## src/rtl/tidc_req_capture.sv

```systemverilog
// Capture stage behind the TIDC A/C round-robin arbiter. It latches the granted master's
// Channel A or C message into an in-order FIFO and presents the head entry to the directory.
module tidc_req_capture #(
  parameter int ADDR_W = 32,
  parameter int DATA_W = 64,
  parameter int SRC_W  = 4,
  parameter int SZ_W   = 3,
  parameter int DEPTH  = 2
) (
  input  logic                         clk,
  input  logic                         rst_n,
  input  logic                         grant_valid,
  input  logic [1:0]                   grant_channel,
  input  logic                         grant_master,
  output logic                         grant_ready,
  input  logic [5:0]                   a_opcode_i,
  input  logic [5:0]                   a_param_i,
  input  logic [2*SZ_W-1:0]            a_size_i,
  input  logic [2*SRC_W-1:0]           a_source_i,
  input  logic [2*ADDR_W-1:0]          a_address_i,
  input  logic [2*DATA_W-1:0]          a_data_i,
  input  logic [2*(DATA_W/8)-1:0]      a_mask_i,
  input  logic [5:0]                   c_opcode_i,
  input  logic [5:0]                   c_param_i,
  input  logic [2*SZ_W-1:0]            c_size_i,
  input  logic [2*SRC_W-1:0]           c_source_i,
  input  logic [2*ADDR_W-1:0]          c_address_i,
  input  logic [2*DATA_W-1:0]          c_data_i,
  output logic                         req_valid,
  input  logic                         req_ready,
  output logic                         req_channel,
  output logic                         req_master,
  output logic [2:0]                   req_opcode,
  output logic [2:0]                   req_param,
  output logic [SZ_W-1:0]              req_size,
  output logic [SRC_W-1:0]             req_source,
  output logic [ADDR_W-1:0]            req_address,
  output logic [DATA_W-1:0]            req_data,
  output logic [DATA_W/8-1:0]          req_mask,
  output logic [$clog2(DEPTH)+1-1:0]   occupancy,
  output logic                         err_illegal_ch
);

  localparam int MASK_W = DATA_W / 8;
  localparam int PTR_W  = $clog2(DEPTH);
  localparam int CNT_W  = PTR_W + 1;

  typedef struct packed {
    logic [2:0]        opcode;
    logic [2:0]        param;
    logic [SZ_W-1:0]   size;
    logic [SRC_W-1:0]  source;
    logic [ADDR_W-1:0] address;
    logic [DATA_W-1:0] data;
    logic [MASK_W-1:0] mask;
  } payload_t;

  typedef struct packed {
    logic     channel;
    logic     master;
    payload_t payload;
  } entry_t;

  payload_t aPayload [2];
  payload_t cPayload [2];

  // Channel C carries no byte mask, so its entries store a full-width mask.
  for (genvar m = 0; m < 2; m++) begin : g_slice
    assign aPayload[m] = {a_opcode_i[3*m +: 3], a_param_i[3*m +: 3],
                          a_size_i[SZ_W*m +: SZ_W], a_source_i[SRC_W*m +: SRC_W],
                          a_address_i[ADDR_W*m +: ADDR_W], a_data_i[DATA_W*m +: DATA_W],
                          a_mask_i[MASK_W*m +: MASK_W]};
    assign cPayload[m] = {c_opcode_i[3*m +: 3], c_param_i[3*m +: 3],
                          c_size_i[SZ_W*m +: SZ_W], c_source_i[SRC_W*m +: SRC_W],
                          c_address_i[ADDR_W*m +: ADDR_W], c_data_i[DATA_W*m +: DATA_W],
                          {MASK_W{1'b1}}};
  end

  entry_t            mem_q [DEPTH];
  logic [PTR_W-1:0]  wrPtr_q, wrPtr_d;
  logic [PTR_W-1:0]  rdPtr_q, rdPtr_d;
  logic [CNT_W-1:0]  count_q, count_d;
  logic              errIllegal_q, errIllegal_d;
  entry_t            pushEntry;
  entry_t            headEntry;
  logic              accept;
  logic              legalCh;
  logic              push;
  logic              pop;

  assign grant_ready = (count_q < CNT_W'(DEPTH));
  assign accept      = grant_valid && grant_ready;
  assign legalCh     = ~grant_channel[1];
  assign push        = accept && legalCh;
  assign req_valid   = (count_q != '0);
  assign pop         = req_valid && req_ready;

  always_comb begin
    pushEntry         = '0;
    pushEntry.channel = grant_channel[0];
    pushEntry.master  = grant_master;
    pushEntry.payload = grant_channel[0] ? cPayload[grant_master] : aPayload[grant_master];
  end

  // Pointers wrap for free because DEPTH is a power of two.
  always_comb begin
    wrPtr_d      = wrPtr_q + PTR_W'(push);
    rdPtr_d      = rdPtr_q + PTR_W'(pop);
    count_d      = count_q + CNT_W'(push) - CNT_W'(pop);
    errIllegal_d = errIllegal_q | (accept && !legalCh);
  end

  always_ff @(posedge clk or negedge rst_n) begin
    if (!rst_n) begin
      wrPtr_q      <= '0;
      rdPtr_q      <= '0;
      count_q      <= '0;
      errIllegal_q <= 1'b0;
    end else begin
      wrPtr_q      <= wrPtr_d;
      rdPtr_q      <= rdPtr_d;
      count_q      <= count_d;
      errIllegal_q <= errIllegal_d;
    end
  end

  // Storage is cleared on reset so the head payload reads as zero afterwards.
  always_ff @(posedge clk or negedge rst_n) begin
    if (!rst_n) begin
      for (int i = 0; i < DEPTH; i++) begin
        mem_q[i] <= '0;
      end
    end else if (push) begin
      mem_q[wrPtr_q] <= pushEntry;
    end
  end

  assign headEntry      = mem_q[rdPtr_q];
  assign req_channel    = headEntry.channel;
  assign req_master     = headEntry.master;
  assign req_opcode     = headEntry.payload.opcode;
  assign req_param      = headEntry.payload.param;
  assign req_size       = headEntry.payload.size;
  assign req_source     = headEntry.payload.source;
  assign req_address    = headEntry.payload.address;
  assign req_data       = headEntry.payload.data;
  assign req_mask       = headEntry.payload.mask;
  assign occupancy      = count_q;
  assign err_illegal_ch = errIllegal_q;

endmodule

```

## config.mk

```make
export PLATFORM = asap7
export DESIGN_NAME = tidc_req_capture
export DESIGN_NICKNAME = d
export VERILOG_FILES = /design/src/rtl/tidc_req_capture.sv
export SDC_FILE = /design/constraint.sdc
export NUM_CORES = 1
export LEC_CHECK = 0
export BUFFER_PORTS_ARGS = -buffer_cell BUFx4_ASAP7_75t_R
export CAP_MARGIN = 20
export CORE_ASPECT_RATIO = 1.5
export CORE_MARGIN = 2
export CORE_UTILIZATION = 35
export CORNER = TC
export CTS_BUF_LIST = BUFx4_ASAP7_75t_R
export DETAILED_ROUTE_END_ITERATION = 10
export PLACE_DENSITY_LB_ADDON = 0.08
export SYNTH_ARGS = -nofsm -noshare
export SYNTH_HDL_FRONTEND = slang
export SYNTH_SLANG_ARGS = --single-unit
export TNS_END_PERCENT = 5
```

## constraint.sdc

```tcl
# times in ps, capacitances in fF
create_clock -name clk -period 310 [get_ports clk]
set_input_delay 0 -clock clk [delete_from_list [all_inputs] [get_ports clk]]
set_output_delay 0 -clock clk [all_outputs]
set_load 10 [all_outputs]
```

Word level (Yosys, flattened, before mapping)

Cells that the tools add are included.

Register bits: 243
Input bits: 459
Word-level logic and storage cells: 55

Reduce and logical (&&, ||, !) cells: 6
Bitwise logic cells: 5
$lt $le $gt $ge: 5
Multiplexer cells: 13
Add/subtract/negate cells: 4

Operators with widths:

| cell                                                                         | number |
|---|---|
| 117-bit 2-to-1 mux                                                           | 7 |
| 119-bit 2-to-1 mux                                                           | 4 |
| 238-bit bitwise mux                                                          | 1 |
| 119-bit demux with 1-bit select                                              | 1 |
| 2-bit >= comparator, second input constant                                   | 3 |
| 1-bit inverter with 2-bit output                                             | 3 |
| 1-bit logical AND                                                            | 5 |
| 1-bit adder                                                                  | 2 |
| 2-bit by 1-bit adder with 2-bit output                                       | 1 |
| 2-bit by 1-bit less-than comparator with 1-bit output, second input constant | 1 |
| 2-bit less-than comparator, second input constant                            | 1 |
| 2-bit nonzero test                                                           | 1 |
| 2-bit by 1-bit subtractor with 2-bit output                                  | 1 |
| 1-bit inverter                                                               | 1 |
| 1-bit bitwise OR                                                             | 1 |

Longest topological paths before layout

Gate-level depths: netlist (run 1).

Word-level depth: 6
Mapped depth: 7
Depth with buffers taken out: 4

Worst setup path before layout (run 1)

No wires, ideal clock.

Path kind: register to register
Start: register count_q[1], in the netlist occupancy[1]
End: register mem_q[0] in the netlist's numbering
Data required time: 287.0 ps
Path buffers: 2
Slack: -12.3 ps
Clock period less this slack: 322.3 ps
Stages on the path, launching flop included: 7
Arrival: 299.3 ps
Cells stage by stage: DFFASRHQNx1 -> INVx4 -> OR4x2 -> BUFx6f -> BUFx6f -> AND2x2 -> AOI21x1

Cells in the longest elaborated chain, start to end: 3

RTL lines:

| what                            | RTL line | source |
|---|---|---|
| from (decl)                     | 82       | `logic [CNT_W-1:0] count_q, count_d;` |
| from (signal assigned)          | 122      | `count_q <= count_d;` |
| 2-bit less-than comparator      | 91       | `assign grant_ready = (count_q < CNT_W'(DEPTH));` |
| 1-bit logical AND               | 92       | `assign accept = grant_valid && grant_ready;` |
| 1-bit logical AND               | 94       | `assign push = accept && legalCh;` |
| to (signal, indexed assignment) | 134      | `mem_q[wrPtr_q] <= pushEntry;` |
| to (decl)                       | 79       | `entry_t mem_q [DEPTH];` |

Every way passes these cells.
A chain may end at the register's enable or synchronous reset.

Worst setup path after layout (run 1)

Start: register rdPtr_q
End: output port req_data[55]

Cells in the longest elaborated chain, start to end: 4

RTL lines:

| what                                                   | RTL line | source |
|---|---|---|
| from (decl)                                            | 81       | `logic [PTR_W-1:0] rdPtr_q, rdPtr_d;` |
| from (signal assigned)                                 | 121      | `rdPtr_q <= rdPtr_d;` |
| 1-bit inverter with 2-bit output (implied by the code) | 138      | `assign headEntry = mem_q[rdPtr_q];` |
| 119-bit 2-to-1 mux (implied by the code) (3 in a row)  | 138      |  |
| to (decl)                                              | 38       | `output logic [DATA_W-1:0] req_data,` |

Every way passes these cells. The select of a mux whose other input is x is not followed.

==> results of run 1 <==
-- metal layers --
| metal | part of all wire (%) | GRT usage (%) | vias up |
|---|---|---|---|
| M1 | - | - | 9700 |
| M2 | 35 | 21.0 | 13041 |
| M3 | 45 | 17.9 | 1449 |
| M4 | 14 | 5.52 | 275 |
| M5 | 5.1 | 3.00 | 2 |
| M6 | 0 | 0 | 0 |
| M7 | 0 | 0 | - |
-- worst paths after layout --
kind	start	to	slack, ps	depth (start not counted)
max in group asynchronous	rst_n	mem_q[111]$_DFFE_PN0P_	200	7
min in group asynchronous	rst_n	err_illegal_ch$_DFF_PN0_	15	7
worst min register to register	mem_q[121]$_DFFE_PN0P_	mem_q[121]$_DFFE_PN0P_	59	1
worst min-delay path	a_data_i[72]	mem_q[16]$_DFFE_PN0P_	7	7
worst max register to register	occupancy[1]$_DFF_PN0_	mem_q[2]$_DFFE_PN0P_	3	6
worst max-delay path	rdPtr_q$_DFF_PN0_	req_data[55]	-17	6
-- flip-flops by register name, indices dropped and copies added, names as in the netlist --
| name | flops |
|---|---|
| occupancy | 2 |
| rdPtr_q | 1 |
| err_illegal_ch | 1 |
| mem_q | 238 |
| wrPtr_q | 1 |
-- synthesized netlist by cell type --
cell,instances
OA211x2,226
AOI21x1,16
OR3x1,1
BUFx2,103
BUFx6f,13
OAI21x1,1
AND3x1,2
INVx4,1
AND4x1,1
OR2x2,1
XNOR2x2,2
TIEHIx1,1
AND2x2,130
AO21x1,122
OR4x2,1
AO21x2,102
BUFx12f,1
OA21x2,119
AO221x1,1
INVx1,353
NOR2x1,221
NAND2x1,347
DFFASRHQNx1,243
BUFx4f,1
BUFx3,35
-- power groups by stage --
stage	Combinational (mW)	Clock (mW)	Sequential (mW)
6_report	5.57	0.694	1.86
5_1_grt	5.78	0.740	1.89
4_1_cts	5.00	0.707	1.84
3_5_place_dp	4.56	0	1.86
3_3_place_gp	4.54	0	1.86
2_1_floorplan	3.47	0	1.84
-- cell usage in the layout (no fill, tap or decap), types with 17 or more instances in the layout --
master	count
OA211x2	226
INVx1	352
OA21x2	119
BUFx4	533
AO21x1	122
AO21x2	102
NOR2x1	221
NAND2x2	34
AND2x2	120
BUFx3	23
DFFASRHQNx1	243
BUFx2	952
TIEHIx1	243
NAND2x1	313
BUFx6f	118
BUFx4f	17
-- worst reg2reg max path, stage delays in order (launching register included) --
cell and delay [ps]:
DFFASRHQNx1 92, INVx4 15, OR4x2 51, BUFx10 36, AND2x4 62, AOI21x1 12
BUFx2 21
-- through the flow --
step	cell area [um2]	cells	TNS, ps	setup slack, ps
floorplan	255	2286	-1175	-11.2
global placement	315	3005	0	30.5
detailed placement	315	3005	0	28.0
CTS	369	3693	-1225	-23.3
global route	403	4044	-2175	-32.8
finish	403	4044	-431	-16.7
-- cell families after synthesis --
kind of cell    after synthesis
simple gates                704
compound gates              587
buf+inv                     507
flops                       243
xor+xnor                      2
other cells                   1
-- timing repair --
item,in CTS,in global routing
hold buffers,618,335
cloned,0,11
endpoints found under the hold margin,484,115
pin swaps,0,22
endpoints found under the setup margin,112,127
setup buffers,1,5
-- layout make-up --
cell class                 instances  area [um2]  area share [%]
clock inverter                     7       0.408           0.101
multi-input combinational       1293         126            31.4
inverter                         354        15.5            3.86
tie                              243        10.6            2.64
timing repair buffer            1604         144            35.9
sequential                       243        92.1            22.9
clock buffer                      62        6.33            1.57
tap                              238        6.94            1.72
==> metrics.md, run 1 <==
| Metric | Value |
|---|---|
| Die H | `36.4 um` |
| Routability Congestion | `0.553` |
| Max frequency | `3060 MHz` |
| CTS HTree Levels | `2` |
| CP max-delay cell | `DFFASRHQNx1` |
| CORE AREA | `691 um2` |
| Largest fanout on the critical path | `12` |
| Antenna cell count | `0` |
| Maximum buffer depth of the clock tree | `3` |
| P_leak | `324 nW` |
| Die ar. | `929 um2` |
| Fill cells | `3788` |
| TritonCTS Buffers | `42` |
| Largest family of logic cells by synthesized area | `compound AO/OA/AOI/OAI gates` |
| Synth top area cells | `DFFASRHQNx1 38%, NAND2x1 12%, OA211x2 11%` |
| Layout Utilization | `58.3%` |
| DRC viols | `0` |
| Compound-gate portion of the synthesized area | `25.3%` |
| Vias in the first global route | `21518` |
| Worst slew margin | `25.2%` |
| Avg Synthesized Cell Area | `0.119 um2` |
| Required @ worst endpoint | `310 ps` |
| Yosys top cell area share | `37.7%` |
| Clock Latency Late Sink | `96 ps` |
| Final Slew Violations | `0` |
| Routed WL | `8190 um` |
| Share of layout cells above drive strength 1 | `60.2%` |
| RSZ-0062 raised after global routing | `true` |
| Width of the die | `25.6 um` |
| Skew final | `6.38 ps` |
| Synth warnings | `1` |
| Reg power frac | `22.9%` |
| M3 WL post-DR | `3700 um` |
| Setup ws final | `-16.7 ps` |
| Switching share of power | `43.1%` |
| Status | `finished with violations` |
| Final #Nets | `4240` |
| Final HPWL DP | `5550 um` |
| Grt ovf | `0` |
| Clock Tree Root | `BUFx4` |
| Cell mode on critical path | `BUFx6f` |
| CP arrival | `327 ps` |
| Largest net degree at the start of global routing | `87` |
| Global-route wire length before repair | `11600 um` |
| Worst-path clk slew | `18 ps` |
| I/O Buffers | `582` |
| Final period util | `105%` |
| Vias per Instance | `6.05` |
| Max cap viols | `0` |
| Routed len/inst | `2.03 um` |
| Routed Antenna Nets | `0` |
| First DRT Iteration DRCs | `354` |
| CTS tree | `done` |
| Synth area leader | `DFFASRHQNx1` |
| Worst path max stage delay | `66 ps` |
| Post-Syn Area | `244 um2` |
| # rows | `119` |
| Int Pwr | `4.62 mW` |
| Number of synthesized register bits | `243` |
| PD cells | `20200 nW/um2` |
| Endpoints failing hold | `0` |
| Detailed-router iteration count before antenna repair | `4` |
| Netlist cell types | `25` |
| Final setup viols | `62` |
| Post-synthesis simple-gate area fraction | `25.2%` |
| Failing checks | `negative setup slack` |
| CP Launch Type | `register` |
| Worst slew pin tran | `239 ps` |
| XOR/XNOR Fraction of Synth Area | `0.131%` |
| Post-Syn Instances | `2044` |
| Power Total | `8.13 mW` |
| Total track usage | `9.59%` |
| HP Class | `in2reg` |
| Minimum clock period | `327 ps` |
| Top delay family on crit path | `buffers and inverters` |
| Synth-to-layout area growth | `64.8%` |
| M4 WL post-DR | `1190 um` |
| VDD IR max | `9.82 mV` |
| Initial cell density of the core | `35.4%` |
| CP Cell Sequence | `BUFx6f, BUFx6f, BUFx16f, NAND2x2, OA21x2, BUFx6f` |
| Clock Sinks | `243` |
| Adder-Cell Fraction of Synth Area | `0%` |
| Sw Pwr | `3.51 mW` |
| Critical path type | `reg2out` |
| Register area share after synthesis | `37.7%` |
| WL M2 | `2890 um` |
| I/O pins | `583` |
| Logic pwr share | `68.5%` |
| Via count | `24467` |
| Clock Power Share | `8.5%` |
| Hold slack final | `6.87 ps` |
| Buf/Inv on CP | `4` |
| Endpoint type of the worst setup path | `primary output` |
Power figures use the tool's default switching activity.
==> run 2: changes to the inputs <==
==> constraint.sdc (replaced) <==
# times in ps, capacitances in fF
create_clock -name clk -period 355 [get_ports clk]
set_input_delay 0 -clock clk [delete_from_list [all_inputs] [get_ports clk]]
set_output_delay 0 -clock clk [all_outputs]
set_load 10 [all_outputs]
==> metrics.md, run 2 (synthesized netlist as in run 1, its figures left out) <==
| Metric | Value |
|---|---|
| Antenna cell count | `0 (unchanged)` |
| First DRT Iteration DRCs | `463 (+31%)` |
| Endpoints failing hold | `0 (unchanged)` |
| Width of the die | `25.6 um (unchanged)` |
| Skew final | `6.60 ps (+0.219 ps)` |
| DRC viols | `0 (unchanged)` |
| Routability Congestion | `0.558 (+0.83%)` |
| PD cells | `17200 nW/um2 (-15%)` |
| Final Slew Violations | `0 (unchanged)` |
| Die H | `36.4 um (unchanged)` |
| Setup crit end | `req_size[2]` |
| Worst slew margin | `34.8% (+9.6 points)` |
| R2R Setup Slk | `28 ps (+25 ps)` |
| CORE AREA | `691 um2 (unchanged)` |
| Logic pwr share | `67.4% (-1.1 points)` |
| CP Launch Type | `register` |
| Reg power frac | `23.8% (+0.9 points)` |
| Clock Power Share | `8.8% (+0.3 points)` |
| Clock Latency Late Sink | `96 ps (about the same)` |
| Initial cell density of the core | `35.4% (unchanged)` |
| Largest net degree at the start of global routing | `128 (+47%)` |
| Minimum clock period | `337 ps` |
| CP arrival | `337 ps (+11 ps)` |
| Sw Pwr | `2.97 mW (-15%)` |
| R2R depth | `5 (-1)` |
| Crit Reg-Reg Endpoint | `mem_q[13]$_DFFE_PN0P_` |
| Critical path type | `reg2out` |
| Global-route wire length before repair | `11600 um (+0.50%)` |
| Worst setup path start | `rdPtr_q$_DFF_PN0_` |
| Routed WL | `8100 um (-1.1%)` |
| Share of layout cells above drive strength 1 | `59.9% (-0.29 points)` |
| Clock Tree Root | `BUFx4` |
| Grt ovf | `0 (unchanged)` |
| Max frequency | `2960 MHz` |
| Status | `completed` |
| Routed Antenna Nets | `0 (unchanged)` |
| I/O Buffers | `582 (unchanged)` |
| Most common cell after layout, fill and taps aside | `BUFx2` |
| Endpoint type of the worst setup path | `primary output` |
| Maximum buffer depth of the clock tree | `3 (unchanged)` |
| Worst r2r src | `occupancy[1]$_DFF_PN0_` |
| CTS HTree Levels | `2 (unchanged)` |
| TritonCTS Buffers | `42 (unchanged)` |
| Final #Nets | `4223 (-0.40%)` |
| Register bank with the most flops | `mem_q` |
| Detailed-router iteration count before antenna repair | `4 (unchanged)` |
| Worst slew pin tran | `209 ps (-30.7 ps)` |
| # rows | `119 (unchanged)` |
| Vias in the first global route | `21690 (+0.80%)` |
| Die ar. | `929 um2 (unchanged)` |
| Final HPWL DP | `5500 um (-0.91%)` |
| Synth-to-layout area growth | `62.1%` |
| Clock Sinks | `243 (unchanged)` |
| P_leak | `313 nW (-3.5%)` |
| HP Class | `in2reg` |
| Routed len/inst | `2.01 um (-0.63%)` |
| Int Pwr | `3.84 mW (-17%)` |
| CTS tree | `done` |
| Final setup viols | `0 (-100%)` |
| Most used cells in the layout excluding fill and tap cells | `944 x BUFx2, 623 x BUFx4, 352 x INVx1, 316 x NAND2x1` |
| Final period util | `95.0%` |
| Total track usage | `9.64% (+0.049 points)` |
| VDD IR max | `7.49 mV (-24%)` |
| Via count | `24289 (-0.73%)` |
| Power Total | `6.81 mW (-16%)` |
| I/O pins | `583 (unchanged)` |
| Layout Utilization | `57.3% (-0.95 points)` |
| Required @ worst endpoint | `355 ps (+45 ps)` |
| Vias per Instance | `6.04 (-0.23%)` |
| Hold slack final | `0.419 ps (-6.45 ps)` |
| Max cap viols | `0 (unchanged)` |
| Worst-path clk slew | `17 ps (about the same)` |
| Largest fanout on the critical path | `15 (+3)` |
| Fill cells | `3857 (+1.8%)` |
| Largest register FFs | `238 (unchanged)` |
| Switching share of power | `43.7% (+0.55 points)` |
## run 2: power by group through the flow
stage               sequential (mW)  clock [mW]  combinational [mW]
floorplan                      1.60           0                3.02
global placement               1.62           0                3.95
detailed placement             1.62           0                3.96
CTS                            1.60       0.610                4.25
global route                   1.65       0.641                4.77
finish                         1.62       0.599                4.59
## run 2: worst min path at each step
stage / startpoint / endpoint / slack, ps / cells after the start
2_1_floorplan: rst_n / err_illegal_ch$_DFF_PN0_ / -21 / 0
4_1_cts: c_address_i[38] / mem_q[197]$_DFFE_PN0P_ / -32 / 5
3_3_place_gp: rst_n / mem_q[177]$_DFFE_PN0P_ / 8 / 1
3_5_place_dp: rst_n / mem_q[177]$_DFFE_PN0P_ / 13 / 1
5_1_grt: grant_master / mem_q[117]$_DFFE_PN0P_ / -8 / 3
6_report: grant_master / mem_q[117]$_DFFE_PN0P_ / 0.4 / 3
## run 2: area by class of cell
type | count | area, um2 | area share, %
sequential | 243 | 92.1 | 23.3
clock inverter | 4 | 0.233 | 0.0589
tap | 238 | 6.94 | 1.75
timing repair buffer | 1587 | 139 | 35.0
tie | 243 | 10.6 | 2.68
clock buffer | 62 | 6.33 | 1.60
inverter | 354 | 15.5 | 3.93
multi-input combinational | 1293 | 125 | 31.7
## run 2: routing by layer
metal  track usage [%]  wire (um)
M2                20.9       2930
M3                18.3       3660
M4                4.97       1060
M5                3.34        449
M6                   0          0
M7                   0          0
## run 2: worst max-delay path, stage by stage, from the launching register on
cell and delay (ps):
DFFASRHQNx1 65, BUFx6f 27, BUFx10 25, BUFx3 36, NAND2x1 21, OA21x2 23
BUFx4 33
## run 2: through the flow
stage / area [um2] / instances / worst slack (ps) / TNS [ps]
global placement: 314 / 2994 / 68.9 / 0
CTS: 365 / 3676 / 2.19 / 0
floorplan: 255 / 2286 / 32.7 / 0
global route: 396 / 4024 / -0.813 / -1.40
detailed placement: 314 / 2994 / 66.7 / 0
finish: 396 / 4024 / 17.6 / 0
## run 2: repair_timing
action | 4_1_cts | 5_1_grt
pin swaps | 0 | 13
endpoints found under the setup margin | 10 | 72
hold endpoints to repair | 434 | 110
gates cloned | 0 | 10
setup buffers | 0 | 10
hold buffers | 616 | 329
==> run 3: changes to the inputs <==
--- a/config.mk
+++ b/config.mk
@@ -11,7 +11,7 @@
 export CORE_MARGIN = 2
 export CORE_UTILIZATION = 35
 export CORNER = TC
-export CTS_BUF_LIST = BUFx4_ASAP7_75t_R
+export CTS_BUF_LIST = BUFx4_ASAP7_75t_R BUFx8_ASAP7_75t_R
 export DETAILED_ROUTE_END_ITERATION = 10
 export PLACE_DENSITY_LB_ADDON = 0.08
 export SYNTH_ARGS = -nofsm -noshare
==> metrics.md, run 3 (synthesized netlist as in run 1, its figures left out) <==
| Metric | Value |
|---|---|
| Status | `finished with violations` |
| Failing checks | `negative setup slack` |
| Worst path max stage delay | `81 ps (+16 ps)` |
| P_leak | `289 nW (-7.5%)` |
| Grt ovf | `0 (unchanged)` |
| Largest fanout on the critical path | `58 (+43)` |
| CP arrival | `358 ps (+21 ps)` |
| Grt M3 use | `18.3% (-0.063 points)` |
| Fin Setup TNS | `-8.15 ps (-8.15 ps)` |
| Hold slack final | `3.42 ps (+3.00 ps)` |
| Vias in the first global route | `21564 (-0.58%)` |
| Most common cell after layout, fill and taps aside | `BUFx2` |
| Largest net degree at the start of global routing | `128 (unchanged)` |
| Total track usage | `9.60% (-0.038 points)` |
| GR peak layer | `M2` |
| Routability Congestion | `0.558 (unchanged)` |
| Worst r2r src | `occupancy[1]$_DFF_PN0_` |
| Final Cell Area | `373 um2 (-5.8%)` |
| Max cap viols | `0 (unchanged)` |
| Hold Path Depth | `6 (+3)` |
| Antenna cell count | `0 (unchanged)` |
| Power Total | `6.60 mW (-3.1%)` |
| Minimum clock period | `358 ps (+20.8 ps)` |
| Critical path type | `reg2out` |
| HP Start | `c_data_i[44]` |
| M2 usage | `21.1% (+0.14 points)` |
| Maximum buffer depth of the clock tree | `3 (unchanged)` |
| Hold path endpoint | `mem_q[52]$_DFFE_PN0P_` |
| Largest register FFs | `238 (unchanged)` |
| PD cells | `17700 nW/um2 (+2.8%)` |
| CTS tree | `done` |
| Detailed-router iteration count before antenna repair | `5 (+1)` |
| # rows | `119 (unchanged)` |
| Worst slew pin tran | `228 ps (+19.7 ps)` |
| Non-Filler Instances | `3733 (-7.2%)` |
| CTS HTree Levels | `1 (-1)` |
| VDD IR max | `7.38 mV (-1.5%)` |
| R2R Setup Slk | `45 ps (+18 ps)` |
| Worst-path clk slew | `16 ps (about the same)` |
| Skew final | `6.62 ps (+0.0182 ps)` |
| HP Class | `in2reg` |
| Layout Utilization | `54.0% (-3.3 points)` |
| Routed WL | `7700 um (-5.0%)` |
| Crit Reg-Reg Endpoint | `mem_q[144]$_DFFE_PN0P_` |
| Setup ws final | `-3.18 ps (-20.8 ps)` |
| RSZ-0062 raised after global routing | `true` |
| Share of layout cells above drive strength 1 | `56.0% (-3.9 points)` |
| Placed Area | `314 um2 (unchanged)` |
| Max frequency | `2790 MHz (-5.8%)` |
| Final period util | `101% (+5.9 points)` |
| Die H | `36.4 um (unchanged)` |
| Routed len/inst | `2.06 um (+2.4%)` |
| DRC viols | `0 (unchanged)` |
| Routed Antenna Nets | `0 (unchanged)` |
| Width of the die | `25.6 um (unchanged)` |
| Most used cells in the layout excluding fill and tap cells | `685 x BUFx2, 585 x BUFx4, 352 x INVx1, 335 x NAND2x1` |
| Initial cell density of the core | `35.4% (unchanged)` |
| GRT M4 Usage | `4.73% (-0.23 points)` |
| Final HPWL DP | `5500 um (unchanged)` |
| Register bank with the most flops | `mem_q` |
| Final Slew Violations | `0 (unchanged)` |
| DP Worst Slack | `66.7 ps (unchanged)` |
| Clock Sinks | `243 (unchanged)` |
| CP Cell Sequence | `BUFx24, NAND2x1, OA21x2, BUFx4` |
| I/O Buffers | `582 (unchanged)` |
| Clock Latency Late Sink | `86 ps (-10 ps)` |
| Inst Count DP | `2994 (unchanged)` |
| CP max-delay cell | `DFFASRHQNx1` |
| First DRT Iteration DRCs | `391 (-16%)` |
| Die ar. | `929 um2 (unchanged)` |
| Endpoints failing hold | `0 (unchanged)` |
| Final setup viols | `3 (+3)` |
| Worst slew margin | `28.7% (-6.1 points)` |
| Clock Tree Root | `BUFx8` |
| Endpoint type of the worst setup path | `primary output` |
| I/O pins | `583 (unchanged)` |
| TritonCTS Buffers | `28 (-33%)` |
| Via count | `22768 (-6.3%)` |
| Vias per Instance | `6.10 (+1.0%)` |
| R2R depth | `6 (+1)` |
| Synth-to-layout area growth | `52.8%` |
| CP Launch Type | `register` |
| CORE AREA | `691 um2 (unchanged)` |
| Global-route wire length before repair | `11600 um (about the same)` |
| Required @ worst endpoint | `355 ps (about the same)` |
| Final #Nets | `3933 (-6.9%)` |
==> run 3: worst max-delay path by stage <==
stage / slack [ps] / start / endpoint / cells past startpoint
6_report: -3 / rdPtr_q$_DFF_PN0_ / req_data[32] / 4
3_5_place_dp: 67 / occupancy[1]$_DFF_PN0_ / mem_q[110]$_DFFE_PN0P_ / 5
2_1_floorplan: 33 / occupancy[1]$_DFF_PN0_ / mem_q[0]$_DFFE_PN0P_ / 6
4_1_cts: 9 / rdPtr_q$_DFF_PN0_ / req_data[4] / 5
3_3_place_gp: 69 / occupancy[1]$_DFF_PN0_ / mem_q[118]$_DFFE_PN0P_ / 5
5_1_grt: -19 / rdPtr_q$_DFF_PN0_ / req_data[32] / 4
==> run 3: routing by layer <==
metal / vias to the layer above / wire [um]
M7: - / 0
M6: 0 / 2
M5: 2 / 455
M4: 276 / 1010
M3: 1234 / 3420
M2: 12174 / 2800
M1: 9082 / -
==> run 3: area by class of cell <==
type                    count  area (um2)
fillers                  3913         317
tie cells                 243        10.6
multi-input cells        1293         124
well taps                 238        6.94
clock buffers              44        7.19
repair buffers           1311         116
flip-flops and latches    243        92.1
clock inverters             7       0.423
inverters                 354        15.5
==> run 3: where the power goes <==
part / switching [mW] / leakage, nW / internal, mW / total, mW
combinational: 2.34 / 237 / 1.96 / 4.30
clock: 0.291 / 10.1 / 0.390 / 0.681
sequential: 0.248 / 42.0 / 1.37 / 1.61
total: 2.88 / 289 / 3.72 / 6.60
==> run 3: timing repair <==
| item | in CTS | in global routing |
|---|---|---|
| setup buffers | 0 | 1 |
| hold buffers | 614 | 72 |
| endpoints found under the hold margin | 314 | 43 |
| endpoints found under the setup margin | 0 | 70 |
==> run 3: critical path: cells and delay by family (launching register included) <==
kind            cells  cell delay, ps
buf+inv             2              77
simple gates        1              33
compound gates      1              26
flops               1              81
